<file path="src/rtl/pwm_pkg.sv">
// Shared constants, types and helpers for the PWM bank.
package pwm_pkg;

  localparam int unsigned RATIO_W_DEF    = 8;
  localparam int unsigned PRESCALE_W_DEF = 16;
  localparam int unsigned RATIO_FULL_DEF = (1 << RATIO_W_DEF) - 1;

  // How a channel's active ratio moves at a period boundary.
  typedef enum logic [1:0] {
    SLEW_OFF  = 2'd0,
    SLEW_SNAP = 2'd1,
    SLEW_UP   = 2'd2,
    SLEW_DOWN = 2'd3
  } slew_e;

  // Full-scale ratio (period length in ticks) for a given ratio width.
  function automatic int unsigned ratio_full(input int unsigned w);
    return (1 << w) - 1;
  endfunction

  // Bits needed to index n channels.
  function automatic int unsigned ch_idx_w(input int unsigned n);
    int unsigned r;
    r = 0;
    while ((1 << r) < n) r++;
    return (r == 0) ? 1 : r;
  endfunction

endpackage

</file>
<file path="src/rtl/pwm_channel.sv">
// One PWM channel: target/active ratio, slew limiting, output register, done pulse.
module pwm_channel
  import pwm_pkg::*;
#(
  parameter int unsigned RATIO_W = RATIO_W_DEF
) (
  input  logic               clock,
  input  logic               reset_n,
  input  logic               i_wr,
  input  logic [RATIO_W-1:0] i_wr_data,
  input  logic               i_enable,
  input  logic               i_boundary,
  input  logic [RATIO_W-1:0] i_count,
  input  logic [RATIO_W-1:0] i_slew_step,
  output logic               o_pwm,
  output logic               o_done
);

  logic [RATIO_W-1:0] r_target;
  logic [RATIO_W-1:0] r_active;
  logic               r_pwm;
  logic               r_done;
  logic [RATIO_W-1:0] w_diff;
  logic [RATIO_W-1:0] w_next;
  slew_e              w_mode;

  // Decide how the active ratio moves at the next boundary.
  always_comb begin
    w_diff = (r_target >= r_active) ? (r_target - r_active) : (r_active - r_target);
    if (!i_enable)
      w_mode = SLEW_OFF;
    else if ((i_slew_step == '0) || (w_diff <= i_slew_step))
      w_mode = SLEW_SNAP;
    else if (r_target > r_active)
      w_mode = SLEW_UP;
    else
      w_mode = SLEW_DOWN;
  end

  // Candidate active ratio; a step never overshoots since |diff| > step here.
  always_comb begin
    w_next = r_active;
    case (w_mode)
      SLEW_OFF:  w_next = '0;
      SLEW_SNAP: w_next = r_target;
      SLEW_UP:   w_next = r_active + i_slew_step;
      SLEW_DOWN: w_next = r_active - i_slew_step;
      default:   w_next = r_active;
    endcase
  end

  // Target capture, boundary-only active update, registered output and done pulse.
  always_ff @(posedge clock or negedge reset_n) begin
    if (!reset_n) begin
      r_target <= '0;
      r_active <= '0;
      r_pwm    <= 1'b0;
      r_done   <= 1'b0;
    end else begin
      if (i_wr)
        r_target <= i_wr_data;
      if (i_boundary)
        r_active <= w_next;
      r_done <= i_boundary && (w_mode == SLEW_SNAP) && (r_target != r_active);
      r_pwm  <= i_enable && (i_count < r_active);
    end
  end

  assign o_pwm  = r_pwm;
  assign o_done = r_done;

endmodule

</file>
<file path="src/rtl/pwm_bank.sv">
// N-channel PWM bank: shared prescaler and period counter, write decode, per-channel slices.
module pwm_bank
  import pwm_pkg::*;
#(
  parameter int unsigned NUM_CH     = 12,
  parameter int unsigned RATIO_W    = RATIO_W_DEF,
  parameter int unsigned PRESCALE_W = PRESCALE_W_DEF,
  parameter int unsigned ADDR_W     = 5
) (
  input  logic                  clock,
  input  logic                  reset_n,
  input  logic                  wr_en,
  input  logic [ADDR_W-1:0]     wr_addr,
  input  logic [RATIO_W-1:0]    wr_data,
  input  logic [NUM_CH-1:0]     ch_enable,
  input  logic [PRESCALE_W-1:0] prescale,
  input  logic [RATIO_W-1:0]    slew_step,
  output logic [NUM_CH-1:0]     pwm_out,
  output logic                  period_start,
  output logic [NUM_CH-1:0]     update_done
);

  localparam logic [RATIO_W-1:0] CNT_LAST = RATIO_W'(ratio_full(RATIO_W) - 1);

  logic [PRESCALE_W-1:0] r_presc;
  logic [RATIO_W-1:0]    r_count;
  logic                  r_period_start;
  logic                  w_tick;
  logic                  w_wrap;
  logic                  w_boundary;
  logic [NUM_CH-1:0]     w_wr_sel;

  // Tick and boundary; >= lets a lowered prescale take effect without wrapping.
  always_comb begin
    w_tick     = (r_presc >= prescale);
    w_wrap     = (r_count == CNT_LAST);
    w_boundary = w_tick && w_wrap;
  end

  // Prescaler, period counter and period-start pulse.
  always_ff @(posedge clock or negedge reset_n) begin
    if (!reset_n) begin
      r_presc        <= '0;
      r_count        <= '0;
      r_period_start <= 1'b0;
    end else begin
      r_presc <= w_tick ? '0 : (r_presc + PRESCALE_W'(1));
      if (w_tick)
        r_count <= w_wrap ? '0 : (r_count + RATIO_W'(1));
      r_period_start <= w_boundary;
    end
  end

  // Write decode; out-of-range addresses match no channel.
  always_comb begin
    w_wr_sel = '0;
    for (int unsigned i = 0; i < NUM_CH; i++)
      w_wr_sel[i] = wr_en && (wr_addr == ADDR_W'(i));
  end

  for (genvar g = 0; g < NUM_CH; g++) begin : g_ch
    pwm_channel #(.RATIO_W(RATIO_W)) u_ch (
      .clock       (clock),
      .reset_n     (reset_n),
      .i_wr        (w_wr_sel[g]),
      .i_wr_data   (wr_data),
      .i_enable    (ch_enable[g]),
      .i_boundary  (w_boundary),
      .i_count     (r_count),
      .i_slew_step (slew_step),
      .o_pwm       (pwm_out[g]),
      .o_done      (update_done[g])
    );
  end

  assign period_start = r_period_start;

endmodule

</file>
<file path="config.mk">
export PLATFORM = ihp-sg13g2
export DESIGN_NAME = pwm_bank
export DESIGN_NICKNAME = d
export VERILOG_FILES = /design/src/rtl/pwm_pkg.sv /design/src/rtl/pwm_channel.sv /design/src/rtl/pwm_bank.sv
export SDC_FILE = /design/constraint.sdc
export NUM_CORES = 1
export LEC_CHECK = 0
export BUFFER_PORTS_ARGS = -buffer_cell sg13g2_buf_2
export CAP_MARGIN = 20
export CORE_AREA = 18 18 493 496
export CTS_BUF_LIST = sg13g2_buf_8
export DETAILED_ROUTE_END_ITERATION = 10
export DIE_AREA = 0 0 511 514
export SLEW_MARGIN = 5
export SYNTH_ARGS = -nofsm -noshare
export SYNTH_HDL_FRONTEND = slang
export SYNTH_SLANG_ARGS = --single-unit
</file>
<file path="constraint.sdc">
create_clock -name clock -period 4.1 [get_ports clock]
set_input_delay 0.41 -clock clock [delete_from_list [all_inputs] [get_ports clock]]
set_output_delay 0.41 -clock clock [all_outputs]
set_load 0.005 [all_outputs]
</file>
Word level (Yosys, flattened, before mapping)
Index checks and enable logic that the tools add are counted.
{"block": "op_classes", "n_mux": 62, "n_reduce_logical": 75, "magnitude_cmp": 49, "n_addsub": 50, "n_eq_ne": 60}
{"op": "case mux 8 bit (4 select lines)", "n": 12}
{"op": "subtractor 8 bit", "n": 36}
{"op": "2-to-1 mux 8 bit", "n": 13}
{"op": "adder 8 bit", "n": 12}
{"op": ">= comparator 8 bit", "n": 12}
{"op": "greater-than comparator 8 bit", "n": 12}
{"op": "<= comparator 8 bit", "n": 12}
{"op": "less-than comparator 8 bit", "n": 12}
{"op": "!= test 8 bit", "n": 12}
{"op": "logical AND 1 bit", "n": 49}
{"op": "== test 2 bit (second input constant)", "n": 24}
{"op": "2-to-1 mux 2 bit", "n": 24}
{"op": "== test 2 x 1 -> 1 bit (second input constant)", "n": 12}
{"op": "logical NOT 2 bit", "n": 12}
{"op": "== test 5 x 3 -> 1 bit (second input constant)", "n": 4}
{"op": "== test 5 x 4 -> 1 bit (second input constant)", "n": 4}
{"op": "adder 16 x 1 -> 16 bit (second input constant)", "n": 1}
{"op": ">= comparator 16 bit", "n": 1}
{"op": "2-to-1 mux 16 bit", "n": 1}
{"op": "logical OR 1 bit", "n": 12}
{"op": "2-to-1 mux 1 bit", "n": 12}
{"op": "== test 5 x 2 -> 1 bit (second input constant)", "n": 2}
{"op": "adder 8 x 1 -> 8 bit (second input constant)", "n": 1}
{"op": "== test 8 bit (second input constant)", "n": 1}
{"op": "other kinds (3)", "n": 3}
{"block": "word_totals", "elab_cells": 347, "ff_bits": 241, "in_bits": 52, "out_inout_bits": 25}

Logic depth before layout (Yosys ltp)
Gate-level depths: netlist (run 1).
{"block": "depth", "ltp_word": 9, "depth_mapped": 31, "ltp_nobuf": 21}

Hierarchy
A second synthesis (run 1) with hierarchy kept.
{"block": "hier_totals", "hier_cells": 5053, "area_unflattened_um2": 57860.2}
{"mod": "pwm_channel", "area_each_um2": 4584.3, "seq_area_each_um2": 881.8, "cells_each": 405, "n_inst": 12}
{"mod": "pwm_bank", "area_each_um2": 2848.5, "seq_area_each_um2": 1224.7, "cells_each": 193, "n_inst": 1}

Least setup slack after synthesis (run 1)
OpenSTA, ideal clock, no wires.
{"block": "synth_timing", "path_kind": "flip-flop to flip-flop", "from": "register g_ch[10].u_ch.r_target[5]", "to": "register g_ch[10].u_ch.r_active[7]", "path_buffers": 8, "synth_period_minus_slack_ps": 3298, "setup_ps": 120, "required_time_ps": 3980, "setup_slack_ps": 802, "arrival_time_ps": 3178, "path_stages_with_launch": 29, "cell_sequence": "dfrbpq_1 > buf_8 > nand2b_1 > buf_4 > a221oi_1 > nor3_2 > nand2b_1 > and2_1 > buf_2 > a21oi_1 > buf_4 > mux2_1 > buf_2 > a221oi_1 > buf_2 > xnor2_1 > o21ai_1 > a21o_1 > a221oi_1 > buf_4 > mux2_1 > a21o_1 > a22oi_1 > nand4_1 > a221oi_1 > buf_2 > a21oi_1 > nor3_1 > nand3b_1"}
{"block": "synth_between", "elab_chain_len": 8, "elab_cells_between_ends": 15, "cone_classes": "add/sub (2); order compare (3); eq/ne (3); mux (5); reduce/logical (2)"}
{"item": "start: declaration", "line_no": "pwm_channel.sv:19", "rtl": "logic [RATIO_W-1:0] r_target;"}
{"item": "start signal: assignment", "line_no": "pwm_channel.sv:61", "rtl": "r_target <= i_wr_data;"}
{"item": "subtractor 8 bit or >= comparator 8 bit (tied branches)", "line_no": "pwm_channel.sv:29", "rtl": "w_diff = (r_target >= r_active) ? (r_target - r_active) : (r_active - r_target);"}
{"item": "2-to-1 mux 8 bit", "line_no": "pwm_channel.sv:29"}
{"item": "<= comparator 8 bit", "line_no": "pwm_channel.sv:32", "rtl": "else if ((i_slew_step == '0) || (w_diff <= i_slew_step))"}
{"item": "logical OR 1 bit", "line_no": "pwm_channel.sv:32"}
{"item": "2-to-1 mux 2 bit *", "line_no": "pwm_channel.sv:32"}
{"item": "2-to-1 mux 2 bit *", "line_no": "pwm_channel.sv:30", "rtl": "if (!i_enable)"}
{"item": "== test 2 bit, or another cell as far along", "line_no": "pwm_channel.sv:43", "rtl": "case (w_mode)"}
{"item": "case mux 8 bit (4 select lines) *", "line_no": "pwm_channel.sv:43"}
{"item": "end signal: assignment", "line_no": "pwm_channel.sv:63", "rtl": "r_active <= w_next;"}
{"item": "end: declaration", "line_no": "pwm_channel.sv:20", "rtl": "logic [RATIO_W-1:0] r_active;"}
Every way passes the cells marked *; elsewhere a longest branch is shown, timed or not.
A chain may end at the register's enable or synchronous reset.

Worst setup path in the final report (run 1)
{"block": "layout_timing", "from": "register g_ch[10].u_ch.r_active[0]", "to": "register g_ch[10].u_ch.r_active[7]"}
{"block": "layout_between", "elab_chain_len": 8, "elab_cells_between_ends": 17, "cone_classes": "add/sub (4); order compare (3); eq/ne (3); mux (5); reduce/logical (2)"}
{"item": "subtractor 8 bit or >= comparator 8 bit (tied branches)", "line_no": "pwm_channel.sv:29"}
{"item": "2-to-1 mux 8 bit", "line_no": "pwm_channel.sv:29"}
{"item": "<= comparator 8 bit", "line_no": "pwm_channel.sv:32"}
{"item": "logical OR 1 bit", "line_no": "pwm_channel.sv:32"}
{"item": "2-to-1 mux 2 bit", "line_no": "pwm_channel.sv:32"}
{"item": "2-to-1 mux 2 bit", "line_no": "pwm_channel.sv:30"}
{"item": "== test 2 bit, or another cell as far along", "line_no": "pwm_channel.sv:43"}
{"item": "case mux 8 bit (4 select lines) *", "line_no": "pwm_channel.sv:43"}
Marked as above.

==> qor_table.md, run 1 <==
| Metric | Reported |
|---|---|
| Crit path DAT | 4130 ps |
| Data required time at the worst endpoint | 4300 ps |
| Synth top cells by count | sg13g2_nand2_1, sg13g2_nor2_1, sg13g2_o21ai_1, sg13g2_buf_1, sg13g2_a21oi_1 |
| Post-synthesis sequential area ratio | 21.1% |
| Number of violations reported at the end of detailed-routing iteration 0 | 2685 |
| Maximum number of pins on one net before global-route repair | 9 |
| Antenna Diode Count | 0 |
| Horizontal die dimension | 511 microns |
| Per-cell routed wire length | 34.6 microns |
| Die Ht | 514 microns |
| # clock sinks | 241 |
| Worst reg2reg setup slack | 180 ps |
| Global-route layer with the greatest usage | Metal2 |
| Placeable core region | 0.226 sq mm |
| Worst-Skew Late Latency | 340 ps |
| DRC violations left | 0 |
| Number of filler instances in the final layout | 16019 |
| Post-DRT Antenna Nets | 0 |
| Synthesized flop and latch total | 241 |
| Sequential cell area | 0.0118 sq mm |
| Clock tree from TritonCTS | done |
| Critical Setup Path Class | register to register |
| Number of search-and-repair iterations in the first detailed-routing pass | 5 |
| Clock transition time at the flip-flop clock pins of the worst setup and hold paths | 30 ps |
| Final Max Tran Viols | 0 |
| Largest vdd supply drop | 5380 uV |
| Post-detailed-placement half-perimeter wirelength | 128 mm |
| Multi-input gate area | 0.0366 sq mm |
| Antenna violations before repair | 1 |
| Vias per cell | 7.27 |
| Placement-stage cell area | 0.0533 sq mm |
| PD cells | 165 mW/mm^2 |
| Post-route minimum period | 3920 ps |
| Clk_skew | 23.8 ps |
| Final number of setup-violating endpoints | 0 |
| Number of buffers added on ports | 76 |
| Most frequent cell after synthesis | sg13g2_nand2_1 |
| Pin slew with the least headroom to its limit | 723 ps |
| Headroom to the max-slew limit | 71.2% |
| Outcome | finished clean |
| Post-layout net count | 4680 |
| First-pass GRT wire length | 235 mm |
| Total number of H-tree levels | 3 |
| Vias in the first global route | 31329 |
| Category of the worst setup path capture point | register |
| GP Congestion | 0.558 |
| Grt total ovfl | 0 |
| Largest buffer count on any clock path | 3 |
| Num tapcells | 0 |
| Number of buffers inserted during clock tree synthesis | 42 |
| Post-synth design cell area | 0.0560 sq mm |
| Leakage component of the power | 10800 nW |
| Area Overhead vs Synth | -1.90% |
| Total count of hold-check failures in the final report | 0 |
| Initial cell density of the core | 24.8% |
| Area of all placed cells without fillers | 0.0549 sq mm |
| Sum Neg Setup Slack | 0 ps |
| Number of placed I/O pins | 77 |
| Core Rows | 126 |
| Pins over their fanout limit | 0 |
| Most used DFF post-synth | sg13g2_dfrbpq_1 |
| Clock Tree Root | sg13g2_buf_8 |
| Area enclosed by the die boundary | 0.263 sq mm |
| Share of cells above drive strength 1 | 4.93% |
| Category of the worst setup path launch point | register |
| Warnings from Yosys | 1 |
| Biggest area contributors in the synthesized netlist | sg13g2_dfrbpq_1, sg13g2_o21ai_1, sg13g2_nand2_1, sg13g2_nor2_1, sg13g2_xnor2_1 |
| Total Wirelength | 161 mm |
| Global-route track usage on Metal2 | 17.6% |
| Final core utilization | 24.3% |
| Share of the clock period used by the worst path | 95.7% |
| Tightest Hold Check Type | register to register |
| GRT Metal3 Usage | 12.7% |
| Avg Inst Size Synth | 11.9 sq um |
| Hold Worst Slack | 303 ps |
| Count of max-cap constraint violations | 0 |
| Timing-limited maximum frequency | 255 MHz |
| Top cell type by total area after synthesis | sg13g2_dfrbpq_1 |
| Highest net fanout along the worst path | 8 |
| Number of library cell types mapped by synthesis | 39 |
| Gate Count Post-Synth | 4725 |
| Portion of synthesized cell area occupied by the leading cell type | 21.1% |
| GRT Total Usage | 7.61% |
| GRT Metal4 Usage | 0.575% |
| Total via count in the routed design | 33793 |
| Number of nets produced by synthesis | 4777 |
==> final timing paths <==
check | startpoint | endpoint | depth (start not counted)
max | g_ch[10].u_ch.r_active[0]$_DFFE_PN0P_ | g_ch[10].u_ch.r_active[7]$_DFFE_PN0P_ | 23
min | g_ch[5].u_ch.r_active[3]$_DFFE_PN0P_ | g_ch[5].u_ch.r_active[3]$_DFFE_PN0P_ | 2
max reg2reg | g_ch[10].u_ch.r_active[0]$_DFFE_PN0P_ | g_ch[10].u_ch.r_active[7]$_DFFE_PN0P_ | 23
min reg2reg | g_ch[5].u_ch.r_active[3]$_DFFE_PN0P_ | g_ch[5].u_ch.r_active[3]$_DFFE_PN0P_ | 2
max in group asynchronous | reset_n | g_ch[8].u_ch.r_target[6]$_DFFE_PN0P_ | 5
min in group asynchronous | reset_n | g_ch[7].u_ch.r_active[3]$_DFFE_PN0P_ | 2
==> report_power, final <==
group,internal [W],total [W],switching (W)
registers,0.00344,0.00366,0.000213
logic,0.00144,0.00369,0.00226
clock network,0.000926,0.00169,0.000757
==> kinds of logic after synthesis <==
kind of cell              count (synthesis)  share of synthesized area, %
and+or+nand+nor                        1979                          31.1
DFF                                     241                          21.1
muxes                                   156                          5.06
buffers and inverters                   900                          13.8
AOI/OAI and AO/OA                      1155                          21.4
xor gates and xnor gates                294                          7.62
==> flip-flops by register name, summed over array words and instances (netlist names) <==
signal / count
g_ch.u_ch.o_pwm: 12
g_ch.u_ch.r_target: 96
g_ch.u_ch.o_done: 12
period_start: 1
g_ch.u_ch.r_active: 96
r_count: 8
r_presc: 16
==> final cells by class <==
class | instances | share of cell area [%]
flip-flops and latches | 241 | 21.5
inverters | 242 | 2.43
clock inverters | 13 | 0.142
repair buffers | 517 | 7.22
multi-input cells | 3584 | 66.5
clock buffers | 51 | 2.19
==> worst max-delay path: stages (launching register included) <==
cell             delay, ps
sg13g2_dfrbpq_1        250
sg13g2_nor2b_1         120
sg13g2_or2_1           130
sg13g2_a21oi_1         120
sg13g2_nor3_1           60
sg13g2_o21ai_1         200
sg13g2_a21o_1          290
sg13g2_mux2_1          220
sg13g2_a221oi_1        320
sg13g2_xnor2_1         200
sg13g2_o21ai_1          90
sg13g2_a21o_1          150
sg13g2_a221oi_1        150
sg13g2_buf_2           160
sg13g2_buf_1            90
sg13g2_mux2_1          160
sg13g2_a21o_1          120
sg13g2_a22oi_1         120
sg13g2_nand4_1         200
sg13g2_a221oi_1        200
sg13g2_buf_2           140
sg13g2_a21oi_1          90
sg13g2_nor3_1          120
sg13g2_nand3b_1         90
==> metrics by stage <==
| stage | setup WS (ps) | power (W) | std cells |
|---|---|---|---|
| final | 175 | 0.00905 | 4648 |
| after global routing | -85.4 | 0.00950 | 4648 |
| after CTS | 26.9 | 0.00891 | 4612 |
| after detailed placement | 34.7 | 0.00723 | 4548 |
| after global placement | 40.7 | 0.00716 | 4548 |
| after floorplan | 802 | 0.00667 | 4725 |
==> metal layers <==
metal / up-vias / wire length (microns)
Metal5: - / 982
Metal2: 15745 / 72100
Metal1: 16061 / -
Metal4: 77 / 14800
Metal3: 1910 / 72900
==> placed cells by master (no fill, tap or decap), drive strengths merged, types with 45 or more instances in the layout <==
| cell type | n |
|---|---|
| dfrbpq | 241 |
| xnor2 | 224 |
| mux2 | 156 |
| a21oi | 318 |
| or2 | 68 |
| xor2 | 70 |
| nor4 | 75 |
| and2 | 98 |
| a22oi | 135 |
| a221oi | 152 |
| nand3 | 178 |
| a21o | 114 |
| inv | 255 |
| nand4 | 85 |
| nor2 | 466 |
| and3 | 45 |
| o21ai | 436 |
| nor3 | 139 |
| nand2 | 473 |
| buf | 568 |
| nand2b | 142 |
| nor2b | 97 |
==> timing repair <==
action / in CTS / in global routing
setup endpoints to repair: 0 / 26
hold buffers: 0 / 0
gates resized for setup: 0 / 11
setup buffers: 0 / 36
(Power assumes the default switching activity.)
==> run 2: changes to the inputs <==
- CORE_AREA: 18 18 493 496 -> 18 18 406 602
- CTS_BUF_LIST: sg13g2_buf_8 -> sg13g2_buf_16
- DIE_AREA: 0 0 511 514 -> 0 0 424 620
- TNS_END_PERCENT: default -> 10
==> run 2 against run 1 <==
  * Core utilization increased by 0.33 points
  * Non-clock buffer count decreased by 5
  * Setup slack got worse by 77 ps
  * Clock-buffer cell count decreased by 9
  * Via count increased by 2.8%
  * Worst hold slack improved by 5.9 ps
  * Critical path type unchanged
  * Cell area increased by 1.1%
  * Total power increased by 7.4%
  * Largest power group unchanged
  * Sequential power about the same
==> qor_table.md, run 2 (synthesis gave the netlist of run 1 again) <==
| Metric | Reported |
|---|---|
| Post-DRT Antenna Nets | 0 |
| DRC violations left | 0 |
| Highest net fanout along the worst path | 8 |
| Clock transition time at the flip-flop clock pins of the worst setup and hold paths | 30 ps |
| Reg2reg start | g_ch[10].u_ch.r_target[5]$_DFFE_PN0P_ |
| Area Overhead vs Synth | -0.816% |
| Share of cells above drive strength 1 | 4.87% |
| Number of buffers added on ports | 76 |
| Clock tree from TritonCTS | done |
| Pins over their fanout limit | 0 |
| Number of buffers inserted during clock tree synthesis | 40 |
| Number of violations reported at the end of detailed-routing iteration 0 | 3381 |
| Total Wirelength | 168 mm |
| Share of the clock period used by the worst path | 97.6% |
| Number of search-and-repair iterations in the first detailed-routing pass | 6 |
| PD cells | 175 mW/mm^2 |
| Antenna violations before repair | 0 |
| Vias in the first global route | 30806 |
| Largest buffer count on any clock path | 3 |
| Total power draw | 0.00972 W |
| Outcome | finished clean |
| Total number of H-tree levels | 3 |
| Sum Neg Setup Slack | 0 ps |
| Timing-limited maximum frequency | 250 MHz |
| Clk_skew | 15.4 ps |
| Worst reg2reg setup slack | 100 ps |
| Placeable core region | 0.225 sq mm |
| Final Max Tran Viols | 0 |
| Post-layout net count | 4673 |
| GRT Total Usage | 8.00% |
| Worst Reg2Reg Path Length in Cells | 21 |
| Number of filler instances in the final layout | 15980 |
| GP Congestion | 0.575 |
| Tightest Hold Check Type | register to register |
| Crit Reg-Reg Endpoint | g_ch[10].u_ch.r_active[7]$_DFFE_PN0P_ |
| # clock sinks | 241 |
| Total count of hold-check failures in the final report | 0 |
| Critical path destination | g_ch[10].u_ch.r_active[7]$_DFFE_PN0P_ |
| DP Worst Slack | -2.12 ps |
| Most frequent standard cell in the layout excluding fill and tap cells | sg13g2_nand2_1 |
| Data required time at the worst endpoint | 4270 ps |
| Post-route minimum period | 4000 ps |
| Grt total ovfl | 0 |
| First-pass GRT wire length | 242 mm |
| Maximum number of pins on one net before global-route repair | 9 |
| Final number of setup-violating endpoints | 0 |
| Regs by FF count | g_ch.u_ch.r_active x96, g_ch.u_ch.r_target x96, r_presc x16 |
| Crit path DAT | 4170 ps |
| Category of the worst setup path launch point | register |
| Core Rows | 154 |
| Initial cell density of the core | 24.8% |
| Final core utilization | 24.6% |
| Total via count in the routed design | 34737 |
| Leakage component of the power | 10800 nW |
| Area enclosed by the die boundary | 0.263 sq mm |
| Pin slew with the least headroom to its limit | 1010 ps |
| Count of max-cap constraint violations | 0 |
| Die Ht | 620 microns |
| Headroom to the max-slew limit | 59.6% |
| Post-cts hold buffer count | 0 |
| Clock Tree Root | sg13g2_buf_16 |
| Horizontal die dimension | 424 microns |
| Critical Setup Path Class | register to register |
| Number of placed I/O pins | 77 |
| Largest vdd supply drop | 6520 uV |
| Most frequent cells in the layout | sg13g2_nand2_1, sg13g2_nor2_1, sg13g2_o21ai_1 |
| Unrepaired setup endpoints after global routing | yes |
| Vias per cell | 7.52 |
| Per-cell routed wire length | 36.3 microns |
| Antenna Diode Count | 0 |
| Final Worst Setup Slack | 97.7 ps |
| Source of the critical timing path | g_ch[10].u_ch.r_target[5]$_DFFE_PN0P_ |
| Post-detailed-placement half-perimeter wirelength | 135 mm |
| Num tapcells | 0 |
| Worst-Skew Late Latency | 300 ps |
| Category of the worst setup path capture point | register |
==> run 2: report_power, final <==
group	switching [W]	internal (W)	total [W]
Combinational	0.00225	0.00142	0.00368
Clock	0.000873	0.00149	0.00238
Sequential	0.000213	0.00345	0.00367
Total	0.00334	0.00637	0.00972
==> run 2: per-stage QoR <==
step	hold slack [ps]	cell area, sq um	cells
floorplan	280	56000	4725
global placement	292	53400	4561
detailed placement	301	53400	4561
CTS	258	55400	4606
global route	245	55600	4622
finish	309	55600	4622
==> run 2: routing by layer <==
metal,global-route usage [%],share of wire (%),wire length (microns)
Metal5,0,0.25,423
Metal4,2.11,16,26200
Metal3,10.5,36,61000
Metal2,20.5,48,80200
==> run 2: critical path: stages, from the launching register on <==
cell and delay [ps]:
sg13g2_dfrbpq_1 240, sg13g2_nand2b_1 130, sg13g2_nand2_2 100, sg13g2_nor2_1 170, sg13g2_and4_1 250, sg13g2_a21o_1 270, sg13g2_mux2_1 220, sg13g2_a221oi_1 160
sg13g2_buf_2 150, sg13g2_xnor2_1 110, sg13g2_o21ai_1 80, sg13g2_a21o_1 140, sg13g2_a221oi_1 240, sg13g2_buf_1 220, sg13g2_mux2_1 200, sg13g2_a21o_1 120
sg13g2_a22oi_1 120, sg13g2_nand4_1 200, sg13g2_a221oi_1 380, sg13g2_a21oi_1 170, sg13g2_nor3_1 130, sg13g2_nand3b_1 90
==> run 2: how the worst min path moves through the flow <==
stage,endpoint,start,slack (ps),cells after the start
after detailed placement,g_ch[10].u_ch.r_active[4]$_DFFE_PN0P_,g_ch[10].u_ch.r_target[4]$_DFFE_PN0P_,300,2
after global routing,g_ch[7].u_ch.o_pwm$_DFF_PN0_,ch_enable[7],240,2
after CTS,g_ch[4].u_ch.r_active[1]$_DFFE_PN0P_,ch_enable[4],260,3
after global placement,g_ch[10].u_ch.r_active[4]$_DFFE_PN0P_,g_ch[10].u_ch.r_target[4]$_DFFE_PN0P_,290,2
final,r_presc[15]$_DFF_PN0_,r_presc[15]$_DFF_PN0_,310,2
after floorplan,r_presc[15]$_DFF_PN0_,r_presc[15]$_DFF_PN0_,280,2
==> run 2: final cells by class <==
| type | instances | area [sq um] | area share, % |
|---|---|---|---|
| sequential | 241 | 11800 | 21.3 |
| multi-input combinational | 3584 | 36600 | 65.8 |
| timing repair buffer | 512 | 3930 | 7.08 |
| clock inverter | 1 | 7.26 | 0.0131 |
| inverter | 242 | 1340 | 2.41 |
| clock buffer | 42 | 1910 | 3.43 |
==> run 2: timing repair <==
item                                   CTS  global route
resized for setup                        0            12
setup endpoints to repair                1            27
pin swaps                                1            12
endpoints found under the hold margin    0             0
setup buffers                            2            16
==> run 3: changes to the inputs <==
- CORE_AREA: 18 18 406 602 -> 18 18 493 496
- DIE_AREA: 0 0 424 620 -> 0 0 511 514
==> run 3 against run 2 <==
  * Clock skew decreased by 1.2 ps
  * Routed wire length decreased by 4.3%
  * Fmax decreased by 0.75%
  * Register-to-register slack got worse by 30 ps
  * Sequential share of layout area increased by 0.070 points
  * Sequential power about the same
  * Cell area decreased by 0.33%
  * Combinational power about the same
  * Via count decreased by 3.1%
  * Critical path depth increased by 1
==> qor_table.md, run 3 (synthesis gave the netlist of run 1 again) <==
| Metric | Reported |
|---|---|
| Count of max-cap constraint violations | 0 |
| Num tapcells | 0 |
| Number of buffers inserted during clock tree synthesis | 40 |
| Regs by FF count | g_ch.u_ch.r_active x96, g_ch.u_ch.r_target x96, r_presc x16 |
| Hold depth | 2 |
| Hold Worst Slack | 297 ps |
| Placeable core region | 0.226 sq mm |
| Category of the worst setup path launch point | register |
| Maximum number of pins on one net before global-route repair | 9 |
| Total via count in the routed design | 33665 |
| Clock tree from TritonCTS | done |
| GP Congestion | 0.558 |
| Grt total ovfl | 0 |
| Initial cell density of the core | 24.8% |
| Sequential power share | 37.8% |
| Worst-Skew Late Latency | 290 ps |
| Tightest Hold Check Type | register to register |
| Number of filler instances in the final layout | 15962 |
| Combinational fraction of design power | 37.9% |
| Area enclosed by the die boundary | 0.263 sq mm |
| Number of violations reported at the end of detailed-routing iteration 0 | 2713 |
| Standard cell with the maximum stage delay on the critical path | sg13g2_a221oi_1 |
| Most frequent cells in the layout | sg13g2_nand2_1, sg13g2_nor2_1, sg13g2_o21ai_1 |
| Final Max Tran Viols | 0 |
| Total number of H-tree levels | 3 |
| Final Worst Setup Slack | 67.4 ps |
| Most frequent standard cell in the layout excluding fill and tap cells | sg13g2_nand2_1 |
| Leakage component of the power | 10800 nW |
| Post-DRT Antenna Nets | 0 |
| # clock sinks | 241 |
| Pins over their fanout limit | 0 |
| Buf/Inv on CP | 2 |
| Final number of setup-violating endpoints | 0 |
| Category of the worst setup path capture point | register |
| First-pass GRT wire length | 234 mm |
| DRC violations left | 0 |
| Unrepaired setup endpoints after global routing | yes |
| Clock Tree Root | sg13g2_buf_16 |
| Number of search-and-repair iterations in the first detailed-routing pass | 5 |
| Cell family with most CP delay | compound AO/OA/AOI/OAI gates |
| Core Rows | 126 |
| Vias in the first global route | 31363 |
| Per-cell routed wire length | 34.9 microns |
| Share of the clock period used by the worst path | 98.4% |
| Worst Reg2Reg Path Length in Cells | 22 |
| Total count of hold-check failures in the final report | 0 |
| Post-layout net count | 4652 |
| Highest net fanout along the worst path | 8 |
| PD cells | 175 mW/mm^2 |
| Largest buffer count on any clock path | 3 |
| Net switching share of the total power | 34.2% |
| Post-detailed-placement half-perimeter wirelength | 128 mm |
| Horizontal die dimension | 511 microns |
| Clock share of power | 24.3% |
| Pin slew with the least headroom to its limit | 687 ps |
| Worst-path cell chain | nor2b_1, or2_1, a21oi_1, nor3_1, o21ai_1, a21o_1, mux2_1, a221oi_1, xnor2_1, o21ai_1, a21o_1, a221oi_1, buf_2, buf_1, mux2_1, a21o_1, a22oi_1, nand4_1, a221oi_1, a21oi_1, nor3_1, nand3b_1 |
| Timing-limited maximum frequency | 248 MHz |
| Int Pwr | 0.00636 W |
| Sequential cell area | 0.0118 sq mm |
| Number of placed I/O pins | 77 |
| Highest cell delay on the worst timing path | 360 ps |
| Share of cells above drive strength 1 | 4.61% |
| Data required time at the worst endpoint | 4270 ps |
| Multi-input gate area | 0.0366 sq mm |
| Number of buffers added on ports | 76 |
| Area Overhead vs Synth | -1.14% |
| Net switching power figure | 0.00331 W |
| Vias per cell | 7.32 |
| Largest vdd supply drop | 8550 uV |
| Critical Setup Path Class | register to register |
| Clock transition time at the flip-flop clock pins of the worst setup and hold paths | 30 ps |
| Antenna violations before repair | 1 |
| Outcome | finished clean |
| Die Ht | 514 microns |
| DP Worst Slack | 34.7 ps |
| Post-route minimum period | 4030 ps |
| CP Depth | 22 |
| GRT Total Usage | 7.62% |
| Crit path DAT | 4200 ps |
| Total Wirelength | 161 mm |
| Clk_skew | 14.2 ps |
| Headroom to the max-slew limit | 72.6% |
==> run 3: changes by cell type in the layout (fill, tap and decap cells not counted), sizes merged <==
cell	change
buf	-21
antennanp	+1
==> run 3: per-stage QoR <==
| step | total power [W] | util, % | TNS (ps) | std cells | cell area, sq um |
|---|---|---|---|---|---|
| floorplan | 0.00667 | - | 0 | 4725 | 56000 |
| global placement | 0.00716 | 23.6 | 0 | 4548 | 53300 |
| detailed placement | 0.00723 | 23.6 | 0 | 4548 | 53300 |
| CTS | 0.00957 | 24.4 | 0 | 4591 | 55200 |
| global route | 0.0101 | 24.5 | -1090 | 4601 | 55400 |
| finish | 0.00969 | 24.5 | 0 | 4602 | 55400 |
==> run 3: worst paths after layout <==
path / startpoint / endpoint / slack [ps]
setup / recovery: g_ch[10].u_ch.r_target[0]$_DFFE_PN0P_ / g_ch[10].u_ch.r_active[7]$_DFFE_PN0P_ / 70
hold / removal: g_ch[5].u_ch.r_active[3]$_DFFE_PN0P_ / g_ch[5].u_ch.r_active[3]$_DFFE_PN0P_ / 300
setup reg to reg: g_ch[10].u_ch.r_target[0]$_DFFE_PN0P_ / g_ch[10].u_ch.r_active[7]$_DFFE_PN0P_ / 70
hold reg to reg: g_ch[5].u_ch.r_active[3]$_DFFE_PN0P_ / g_ch[5].u_ch.r_active[3]$_DFFE_PN0P_ / 300
max in group asynchronous: reset_n / g_ch[8].u_ch.r_target[5]$_DFFE_PN0P_ / 2650
min in group asynchronous: reset_n / g_ch[7].u_ch.r_active[3]$_DFFE_PN0P_ / 590
==> run 3: power groups by stage <==
stage / Combinational, W / Clock [W] / Sequential (W)
after floorplan: 0.00316 / 0 / 0.00351
after global placement: 0.00348 / 0 / 0.00368
after detailed placement: 0.00354 / 0 / 0.00368
after CTS: 0.00356 / 0.00234 / 0.00366
after global routing: 0.00399 / 0.00244 / 0.00369
final: 0.00367 / 0.00235 / 0.00366
==> run 3: layout make-up <==
cell class,count,area share (%)
repair buffers,491,6.78
clock inverters,1,0.00983
clock buffers,42,3.44
inverters,242,2.41
flip-flops and latches,241,21.3
multi-input cells,3584,66.0
diodes,1,0.00983
==> run 3: per-layer routing <==
metal | track usage (%) | vias up | wire (microns)
Metal4 | 0.598 | 57 | 15000
Metal3 | 12.7 | 1910 | 73000
Metal5 | 0.0477 | - | 841
Metal2 | 17.6 | 15699 | 71900
Metal1 | - | 15999 | -
==> run 3: worst register-to-register path, delay by kind of cell (launching register included) <==
family,cells,stage delay (ps)
buf+inv,2,260
flops,1,270
mux,2,380
compound gates,11,2080
simple gates,6,710
xor+xnor,1,200
==> run 3: repair_timing <==
| action | in CTS | in global routing |
|---|---|---|
| resized for setup | 0 | 12 |
| setup endpoints to repair | 0 | 26 |
| setup buffers | 0 | 10 |
| hold buffers | 0 | 0 |
